**config.mk**
```make
export PLATFORM = ihp-sg13g2
export DESIGN_NAME = pipe_hazard_ctrl
export DESIGN_NICKNAME = d
export VERILOG_FILES = /design/src/rtl/pipe_ctrl_pkg.sv /design/src/rtl/pipe_hazard_detect.sv /design/src/rtl/pipe_hazard_ctrl.sv
export SDC_FILE = /design/constraint.sdc
export NUM_CORES = 1
export LEC_CHECK = 0
export BUFFER_PORTS_ARGS = -buffer_cell sg13g2_buf_1
export CORE_UTILIZATION = 46
export CTS_CLUSTER_SIZE = 4
export DETAILED_ROUTE_END_ITERATION = 12
export HOLD_SLACK_MARGIN = 0.02
export PLACE_DENSITY_LB_ADDON = 0.1
export SLEW_MARGIN = 20
export SYNTH_ARGS = -nofsm -noshare
export SYNTH_HDL_FRONTEND = slang
export SYNTH_SLANG_ARGS = --single-unit
```
**constraint.sdc**
```tcl
create_clock -name Clock -period 1.3 [get_ports Clock]
set_clock_uncertainty 0.2 [all_clocks]
set_input_delay 0.065 -clock Clock [delete_from_list [all_inputs] [get_ports Clock]]
set_output_delay 0.065 -clock Clock [all_outputs]
set_load 0.05 [all_outputs]
```
**src/rtl/pipe_ctrl_pkg.sv**
```systemverilog
// Shared types and defaults for the pipeline stall/flush sequencer.
// PIPE_STEP_EN adds the single-step hold state.
package pipe_ctrl_pkg;

  localparam int unsigned REG_ADDR_BITS_DEF = 5;
  localparam int unsigned MC_LATENCY_DEF    = 4;
  localparam int unsigned REG_ZERO          = 0;
  localparam int unsigned STALL_BITS        = 16;

  typedef enum logic [2:0] {
    ST_RUN       = 3'd0,
    ST_LU_BUB    = 3'd1,
    ST_BR_FLUSH  = 3'd2,
`ifdef PIPE_STEP_EN
    ST_MC_WAIT   = 3'd3,
    ST_STEP_HOLD = 3'd4
`else
    ST_MC_WAIT   = 3'd3
`endif
  } pipe_state_t;

  // State the sequencer rests in between instructions.
`ifdef PIPE_STEP_EN
  localparam pipe_state_t ST_HOME = ST_STEP_HOLD;
`else
  localparam pipe_state_t ST_HOME = ST_RUN;
`endif

endpackage

```
**src/rtl/pipe_hazard_detect.sv**
```systemverilog
// Combinational load-use comparator; shared with the forwarding unit.
module pipe_hazard_detect
  import pipe_ctrl_pkg::*;
#(
  parameter int unsigned ADDR_BITS = REG_ADDR_BITS_DEF
) (
  input  logic [ADDR_BITS-1:0] rs1,
  input  logic [ADDR_BITS-1:0] rs2,
  input  logic                 use_rs1,
  input  logic                 use_rs2,
  input  logic [ADDR_BITS-1:0] rd,
  input  logic                 mem_read,
  output logic                 load_use_c
);

  always_comb begin
    load_use_c = mem_read && (rd != ADDR_BITS'(REG_ZERO)) &&
                 ((use_rs1 && (rs1 == rd)) || (use_rs2 && (rs2 == rd)));
  end

endmodule

```
**src/rtl/pipe_hazard_ctrl.sv**
```systemverilog
// Central stall/flush sequencer for the five-stage pipeline.
// Define PIPE_STEP_EN to add step_req and the STEP_HOLD single-step state.
module pipe_hazard_ctrl
  import pipe_ctrl_pkg::*;
#(
  parameter int unsigned REG_ADDR_BITS = REG_ADDR_BITS_DEF,
  parameter int unsigned MC_LATENCY    = MC_LATENCY_DEF
) (
  input  logic                     Clock,
  input  logic                     Reset_n,
  input  logic                     Tick,
`ifdef PIPE_STEP_EN
  input  logic                     step_req,
`endif
  input  logic [REG_ADDR_BITS-1:0] id_rs1,
  input  logic [REG_ADDR_BITS-1:0] id_rs2,
  input  logic                     id_use_rs1,
  input  logic                     id_use_rs2,
  input  logic [REG_ADDR_BITS-1:0] ex_rd,
  input  logic                     ex_mem_read,
  input  logic                     ex_branch_taken,
  input  logic                     ex_mc_start,
  output logic                     pc_en,
  output logic                     pc_load,
  output logic                     ifid_en,
  output logic                     idex_en,
  output logic                     exmem_en,
  output logic                     memwb_en,
  output logic                     ifid_flush,
  output logic                     idex_flush,
  output logic                     commit_en,
  output logic [STALL_BITS-1:0]    stall_cycles
);

  localparam int unsigned CNT_W = (MC_LATENCY > 3) ? $clog2(MC_LATENCY - 1) : 1;

  pipe_state_t      state, state_nxt;
  logic [CNT_W-1:0] mc_cnt, mc_cnt_nxt;
  logic             mc_armed, mc_armed_nxt;
  logic             active;
  logic             load_use;
  logic             step_go, run_like;
  logic             br_hit, mc_hit, lu_hit;
  logic             stall_tick;
  logic             ifid_flush_nxt, idex_flush_nxt, pc_load_nxt;

  pipe_hazard_detect #(
    .ADDR_BITS (REG_ADDR_BITS)
  ) u_detect (
    .rs1        (id_rs1),
    .rs2        (id_rs2),
    .use_rs1    (id_use_rs1),
    .use_rs2    (id_use_rs2),
    .rd         (ex_rd),
    .mem_read   (ex_mem_read),
    .load_use_c (load_use)
  );

  // Hazard priority: branch > multi-cycle > load-use.
  always_comb begin
`ifdef PIPE_STEP_EN
    step_go = (state == ST_STEP_HOLD) && step_req;
`else
    step_go = 1'b0;
`endif
    run_like = active && ((state == ST_RUN) || step_go);
    br_hit   = run_like && ex_branch_taken;
    mc_hit   = run_like && !br_hit && ex_mc_start && mc_armed;
    lu_hit   = run_like && !br_hit && !mc_hit && load_use;
  end

  // Enables are combinational; flushes, pc_load and counters take effect next Tick.
  always_comb begin
    pc_en          = 1'b0;
    ifid_en        = 1'b0;
    idex_en        = 1'b0;
    exmem_en       = 1'b0;
    memwb_en       = 1'b0;
    commit_en      = 1'b0;
    state_nxt      = state;
    mc_cnt_nxt     = mc_cnt;
    mc_armed_nxt   = mc_armed;
    ifid_flush_nxt = 1'b0;
    idex_flush_nxt = 1'b0;
    pc_load_nxt    = 1'b0;
    stall_tick     = 1'b0;
    if (active) begin
      unique case (state)
`ifdef PIPE_STEP_EN
        ST_RUN, ST_STEP_HOLD: begin
`else
        ST_RUN: begin
`endif
          if (run_like) begin
            pc_en     = 1'b1;
            ifid_en   = 1'b1;
            idex_en   = 1'b1;
            exmem_en  = 1'b1;
            memwb_en  = 1'b1;
            commit_en = 1'b1;
            state_nxt = ST_HOME;
            if (br_hit) begin
              state_nxt      = ST_BR_FLUSH;
              ifid_flush_nxt = 1'b1;
              idex_flush_nxt = 1'b1;
              pc_load_nxt    = 1'b1;
            end else if (mc_hit) begin
              pc_en      = 1'b0;
              ifid_en    = 1'b0;
              idex_en    = 1'b0;
              exmem_en   = 1'b0;
              memwb_en   = 1'b0;
              commit_en  = 1'b0;
              state_nxt  = ST_MC_WAIT;
              mc_cnt_nxt = CNT_W'(MC_LATENCY - 2);
              stall_tick = 1'b1;
            end else if (lu_hit) begin
              pc_en          = 1'b0;
              ifid_en        = 1'b0;
              state_nxt      = ST_LU_BUB;
              idex_flush_nxt = 1'b1;
              stall_tick     = 1'b1;
            end
          end else begin
            stall_tick = 1'b1;
          end
        end
        ST_LU_BUB: begin
          idex_en    = 1'b1;
          exmem_en   = 1'b1;
          memwb_en   = 1'b1;
          commit_en  = 1'b1;
          state_nxt  = ST_HOME;
          stall_tick = 1'b1;
        end
        ST_BR_FLUSH: begin
          pc_en      = 1'b1;
          ifid_en    = 1'b1;
          idex_en    = 1'b1;
          exmem_en   = 1'b1;
          memwb_en   = 1'b1;
          commit_en  = 1'b1;
          state_nxt  = ST_HOME;
          stall_tick = 1'b1;
        end
        ST_MC_WAIT: begin
          stall_tick = 1'b1;
          if (mc_cnt == '0) begin
            state_nxt    = ST_HOME;
            mc_armed_nxt = 1'b0;
          end else begin
            mc_cnt_nxt = mc_cnt - CNT_W'(1);
          end
        end
        default: state_nxt = ST_HOME;
      endcase
      // Re-arm once a new instruction can enter EX.
      if (idex_en) mc_armed_nxt = 1'b1;
    end
  end

  // Outputs follow RUN only after the first edge following reset release.
  always_ff @(posedge Clock or negedge Reset_n) begin
    if (!Reset_n) begin
      state        <= ST_HOME;
      mc_cnt       <= '0;
      mc_armed     <= 1'b1;
      stall_cycles <= '0;
      ifid_flush   <= 1'b0;
      idex_flush   <= 1'b0;
      pc_load      <= 1'b0;
      active       <= 1'b0;
    end else begin
      active <= 1'b1;
      if (active && Tick) begin
        state      <= state_nxt;
        mc_cnt     <= mc_cnt_nxt;
        mc_armed   <= mc_armed_nxt;
        ifid_flush <= ifid_flush_nxt;
        idex_flush <= idex_flush_nxt;
        pc_load    <= pc_load_nxt;
        if (stall_tick && (stall_cycles != {STALL_BITS{1'b1}}))
          stall_cycles <= stall_cycles + STALL_BITS'(1);
      end
    end
  end

endmodule

```
==> flow_metrics.tcl, run 1 <==
set metrics [dict create \
    crit_path_start_kind "register" \
    ys_top_cells_by_count "dfrbpq_1, xnor2_1, nand2_1, nand3_1" \
    numClockSinks 24 \
    synth_top_area_share_pct 49.1 \
    clk_transition_reported_paths_ns 0.05 \
    grt_max_degree 9 \
    dpl.hpwl_um 4090 \
    pwr-share-comb_pct 26.4 \
    areaGrowthSynthToFinish_pct 35.1 \
    crit_chain "or2_1 -> nor2_2 -> nand4_1 -> o21ai_1 -> buf_2 -> buf_1 -> nand4_1 -> mux2_1" \
    max_stage_delay_ns 0.19 \
    yosysWarnings 1 \
    fin_crit_ns 1.40 \
    synth_seq_cells 24 \
    p_seq_share_pct 58.0 \
    die_y_um 107 \
    arrival_ns 1.28 \
    cp_max_fo 7 \
    multi_input_area_sq_mm 0.00116 \
    groute.usage.overall_pct 6.31 \
    htree_levels 2 \
    fp.dieW_um 107 \
    cts_tree "built" \
    cts_made_buffers 5 \
    core_sq_mm 0.00487 \
    power_frac_clock_pct 15.7 \
    cp.required_ns 1.18 \
    design_area_sq_mm 0.00324 \
    netSwitchingPower_w 0.000568 \
    synth_ff_type "dfrbpq_1" \
    relSlewSlack_pct 90.1 \
    p_int_w 0.00152 \
    first_iter_violations 31 \
    violations "setup timing" \
    drtAntennaViolNets 0 \
    start_util_pct 49.2 \
    slew_violations 0 \
    postSynthCellCount 139 \
    diodes 0 \
    io_pins 48 \
    first_pass_iters 4 \
    tap_cells 0 \
    row_count 18 \
    antenna_found_initial 0 \
    cap_violations 0 \
    max_freq_mhz 713 \
    avgSynthCellArea_sq_um 17.2 \
    fin_ws_ns -0.103 \
    status "finished with violations" \
    ir_worst_vdd_v 0.00530 \
    path_class "register to register" \
    tightest_slew_ns 0.249 \
    setup_violations 16 \
    drv_fanout 0 \
    finalWirelength_um 5060 \
    synth_most_common_cell "dfrbpq_1" \
    end_kind "register" \
    path_common_cell "nand4_1" \
    drc_errors 0 \
    gp_congestion 0.482 \
    root_buffer "buf_4" \
    finalCritPeriodShare_pct 108 \
    io_buffer_count 47 \
    syn-num-nets 162 \
    nets 253 \
    leakagePower_nw 117 \
    vias_per_cell 5.42 \
    fillers 259 \
    synth.distinct_cells 27 \
    synth_area_leaders "dfrbpq_1, xnor2_1, xor2_1" \
    tns_ns -0.819 \
    grt_pass1_wl_um 7900 \
    p_sw_share_pct 27.1 \
    grt-ovfl-total 0 \
    seqCellArea_sq_mm 0.00120 \
    final_hold_viol_count 0 \
    first_global_vias 1299 \
    dieArea_sq_mm 0.0115 \
    ys_seq_area_share_pct 49.1 \
    synth.cell_area_sq_mm 0.00240 \
    critical_path.slowest_cell "dfrbpq_2" \
    post-synth-top-area-cell "dfrbpq_1" \
    worstSkewPairLatency_ns 0.19 \
    clockBufferDepth 2 \
    hp-class "primary input to register" \
    rsz0062_at_grt "true" \
    layout-drive-gt1-share_pct 18.2 \
    placed_cell_area_sq_mm 0.00296 \
    wl_per_cell_um 21.9 \
    vias 1252 \
    power-per-cell-area_mw_per_mm2 646 \
]
==> through the flow <==
step                      total power [W]  hold WS, ns  std cells  utilization [%]  worst slack, ns
after floorplan                   0.00157      -0.0380        139                -          -0.0862
after global placement            0.00173       0.0780        212             60.9           -0.123
after detailed placement          0.00174       0.0761        212             60.9           -0.202
after CTS                         0.00209       0.0346        227             65.5           -0.109
after global routing              0.00219       0.0674        231             66.5           -0.193
final                             0.00209       0.0433        231             66.5           -0.103
==> cell families (layout without fill, tap and decap cells) <==
kind of cell              Yosys count  after routing  synth area share [%]
AOI/OAI and AO/OA                  16             16                  6.36
xor gates and xnor gates           23             23                  13.9
buffers and inverters              11            103                  4.02
DFF                                24             24                  49.1
muxes                               2              2                  1.52
other                               1              1                 0.303
and+or+nand+nor                    62             62                  24.8
==> per-layer routing <==
metal | wire (um) | GRT usage [%]
Metal2 | 2930 | 16.4
Metal3 | 2050 | 9.64
Metal4 | 82 | 0
Metal5 | 0 | 0
==> area by class of cell <==
type / count / share of cell area (%)
inverter: 4 / 0.673
timing repair buffer: 91 / 23.3
tie: 1 / 0.224
clock buffer: 8 / 2.92
multi-input combinational: 103 / 35.9
sequential: 24 / 37.0
==> worst paths after layout <==
kind | startpoint | end | slack (ns) | depth (start not counted)
max reg2reg | state[0] | stall_cycles[14] | -0.10 | 8
min in group asynchronous | Reset_n | stall_cycles[7] | 0.34 | 2
max | state[0] | stall_cycles[14] | -0.10 | 8
min | ex_mc_start | idex_flush | 0.04 | 5
max in group asynchronous | Reset_n | stall_cycles[11] | 0.27 | 3
min reg2reg | idex_flush | idex_flush | 0.09 | 2
==> cell usage in the layout (no fill, tap or decap), drive strengths merged <==
cell type	count
a21o	1
nand3	10
tiehi	1
nor2	10
buf	96
a22oi	2
and4	2
a21oi	5
nor4	4
nand2b	5
nand2	10
inv	4
xnor2	15
o21ai	8
mux2	2
nand4	9
nor3	2
dfrbpq	24
or2	1
and2	8
nor2b	1
dlygate4sd3	3
xor2	8
==> worst max-delay path: cells and delay by family (launching register included) <==
kind / cells / cell delay (ns)
buf+inv: 2 / 0.22
flops: 1 / 0.19
simple gates: 4 / 0.39
mux: 1 / 0.16
compound gates: 1 / 0.12
==> state kept, by name (all words and copies together), names as in the netlist <==
register,flops
active,1
idex_flush,1
mc_cnt,2
ifid_flush,1
mc_armed,1
state,2
stall_cycles,16
==> power by group through the flow <==
stage	Clock, W	Sequential [W]	Combinational, W
6_report	0.000328	0.00121	0.000551
5_1_grt	0.000361	0.00122	0.000604
4_1_cts	0.000334	0.00121	0.000545
3_5_place_dp	0	0.00122	0.000520
3_3_place_gp	0	0.00122	0.000508
2_1_floorplan	0	0.00137	0.000199
==> what timing repair did <==
action,in CTS,in global routing
hold buffers,3,0
setup buffers,5,7
endpoints found under the hold margin,6,0
pin swaps,14,10
gates resized for setup,15,6
endpoints found under the setup margin,22,23
No activity file was read; power rests on OpenSTA's default activity.
==> inputs of run 2 (changes only) <==
--- a/config.mk
+++ b/config.mk
@@ -6,10 +6,11 @@
 export NUM_CORES = 1
 export LEC_CHECK = 0
 export BUFFER_PORTS_ARGS = -buffer_cell sg13g2_buf_1
-export CORE_UTILIZATION = 46
+export CORE_UTILIZATION = 53
+export CTS_BUF_LIST = sg13g2_buf_8
 export CTS_CLUSTER_SIZE = 4
 export DETAILED_ROUTE_END_ITERATION = 12
-export HOLD_SLACK_MARGIN = 0.02
+export HOLD_SLACK_MARGIN = 0.05
 export PLACE_DENSITY_LB_ADDON = 0.1
 export SLEW_MARGIN = 20
 export SYNTH_ARGS = -nofsm -noshare
==> constraint.sdc (replaced) <==
create_clock -name Clock -period 1.35 [get_ports Clock]
set_clock_uncertainty 0.2 [all_clocks]
set_input_delay 0.0675 -clock Clock [delete_from_list [all_inputs] [get_ports Clock]]
set_output_delay 0.0675 -clock Clock [all_outputs]
set_load 0.05 [all_outputs]
==> flow_metrics.tcl, run 2 (same netlist as run 1, synthesis figures left out) <==
set metrics [dict create \
    finalWirelength_um 4780 \
    cap_violations 0 \
    die_y_um 102 \
    netSwitchingPower_w 0.000549 \
    top_register "stall_cycles" \
    placed_cell_area_sq_mm 0.00292 \
    arrival_ns 1.20 \
    reg_top3 "stall_cycles (16), mc_cnt (2), state (2)" \
    max_freq_mhz 724 \
    antenna_found_initial 0 \
    cp.required_ns 1.16 \
    final_cell_mix "buf_1, xnor2_1, dfrbpq_1" \
    p_sw_share_pct 25.8 \
    fin_crit_ns 1.38 \
    p_int_w 0.00158 \
    cp_max_fo 6 \
    clk_transition_reported_paths_ns 0.03 \
    vias_per_cell 5.46 \
    first_pass_iters 4 \
    clockBufferDepth 2 \
    grt_pass1_wl_um 7750 \
    wl_per_cell_um 21.2 \
    slew_violations 0 \
    cp_num_buf_inv 4 \
    drtAntennaViolNets 0 \
    fin_ws_ns -0.0321 \
    multi_input_area_sq_mm 0.00116 \
    first_global_vias 1281 \
    critical_path.slowest_cell "dfrbpq_2" \
    pwr-share-comb_pct 23.7 \
    power_frac_clock_pct 21.1 \
    gp_congestion 0.541 \
    tap_cells 0 \
    layout-drive-gt1-share_pct 16.9 \
    largest_reg_flops 16 \
    p_seq_share_pct 55.2 \
    end_kind "register" \
    start_util_pct 55.9 \
    diodes 0 \
    row_count 17 \
    relSlewSlack_pct 91.0 \
    layout_commonest_cell "buf_1" \
    drc_errors 0 \
    worstSkewPairLatency_ns 0.14 \
    rsz0062_at_grt "true" \
    dpl.hpwl_um 3840 \
    fp.dieW_um 102 \
    hp-class "register to register" \
    violations "setup timing" \
    htree_levels 2 \
    cts_made_buffers 5 \
    nets 247 \
    whs_ns 0.0782 \
    fillers 185 \
    path_class "register to register" \
    cts_tree "built" \
    io_buffer_count 47 \
    dieArea_sq_mm 0.0104 \
    critPathTopFamily "buffers and inverters" \
    groute.usage.overall_pct 6.73 \
    numClockSinks 24 \
    grt-ovfl-total 0 \
    leakagePower_nw 87.8 \
    finalCritPeriodShare_pct 102 \
    io_pins 48 \
    vias 1228 \
    setup_violations 8 \
    tightest_slew_ns 0.225 \
    core_sq_mm 0.00429 \
    first_iter_violations 47 \
    power-per-cell-area_mw_per_mm2 657 \
    crit_chain "nand2b_1 -> buf_1 -> nor3_2 -> o21ai_1 -> o21ai_1 -> buf_4 -> buf_8 -> buf_1 -> nand2_2 -> xnor2_1" \
    drv_fanout 0 \
    seqCellArea_sq_mm 0.00119 \
    status "finished with violations" \
    max_stage_delay_ns 0.19 \
    areaGrowthSynthToFinish_pct 35.5 \
    design_area_sq_mm 0.00324 \
    root_buffer "buf_8" \
    ir_worst_vdd_v 0.0194 \
    crit_path_start_kind "register" \
    final_hold_viol_count 0 \
    grt_max_degree 9 \
]
[run 2: cell count changes in the layout (fill, tap and decap cells not counted)]
cell           previous run  this run
a21oi_1                   4         3
a21oi_2                   1         2
buf_1                    79        69
buf_2                     9         6
buf_4                     5         3
buf_8                     3         7
dfrbpq_1                 12        14
dfrbpq_2                 12        10
dlygate4sd3_1             3         5
inv_1                     4         7
nand2_1                   8         9
nand2_2                   2         1
nor2_1                    5         6
nor2_2                    5         4
[run 2: metrics by stage]
step	TNS, ns	setup WS [ns]	total power, W	instances	utilization (%)
after global routing	-2.03	-0.158	0.00222	225	75.7
after floorplan	-0.186	-0.0638	0.00151	139	-
final	-0.101	-0.0321	0.00213	225	75.7
after detailed placement	-0.725	-0.0888	0.00166	207	68.2
after CTS	-0.173	-0.0396	0.00213	221	73.9
after global placement	-0.241	-0.0431	0.00164	207	68.2
[run 2: worst reg2reg max path, stage by stage, from the launching register on]
cell,delay [ns]
dfrbpq_2,0.19
nand2b_1,0.09
buf_1,0.09
nor3_2,0.10
o21ai_1,0.08
o21ai_1,0.06
buf_4,0.14
buf_8,0.08
buf_1,0.07
nand2_2,0.06
xnor2_1,0.10
[run 2: routing by layer]
metal   track usage [%]  wire length [um]
Metal5                0                 0
Metal2             17.1              2660
Metal4                0                84
Metal3             10.7              2030
[run 2: final timing paths]
| check | from | end | slack, ns | cells past startpoint |
|---|---|---|---|---|
| worst max-delay path | active | stall_cycles[0] | -0.03 | 10 |
| worst min-delay path | idex_flush | idex_flush | 0.08 | 2 |
| worst max register to register | active | stall_cycles[0] | -0.03 | 10 |
| worst min register to register | idex_flush | idex_flush | 0.08 | 2 |
| max in group asynchronous | Reset_n | mc_cnt[0] | 0.27 | 3 |
| min in group asynchronous | Reset_n | stall_cycles[14] | 0.40 | 2 |
[run 2: cell type report]
type | count | area share, %
inverter | 4 | 0.671
tie | 1 | 0.224
sequential | 24 | 36.8
clock inverter | 3 | 0.503
timing repair buffer | 85 | 22.4
clock buffer | 5 | 3.64
multi-input combinational | 103 | 35.7
[run 2: what timing repair did]
action,in CTS,in global routing
hold buffers,5,0
resized for setup,3,14
hold endpoints to repair,11,0
setup endpoints to repair,14,22
pin swaps,11,9
setup buffers,1,4
[run 2: power by group through the flow]
stage                     sequential [W]  clock (W)  combinational, W
after detailed placement         0.00118          0          0.000474
after floorplan                  0.00132          0          0.000191
after CTS                        0.00117   0.000460          0.000494
after global placement           0.00118          0          0.000465
final                            0.00118   0.000450          0.000506
after global routing             0.00118   0.000489          0.000549
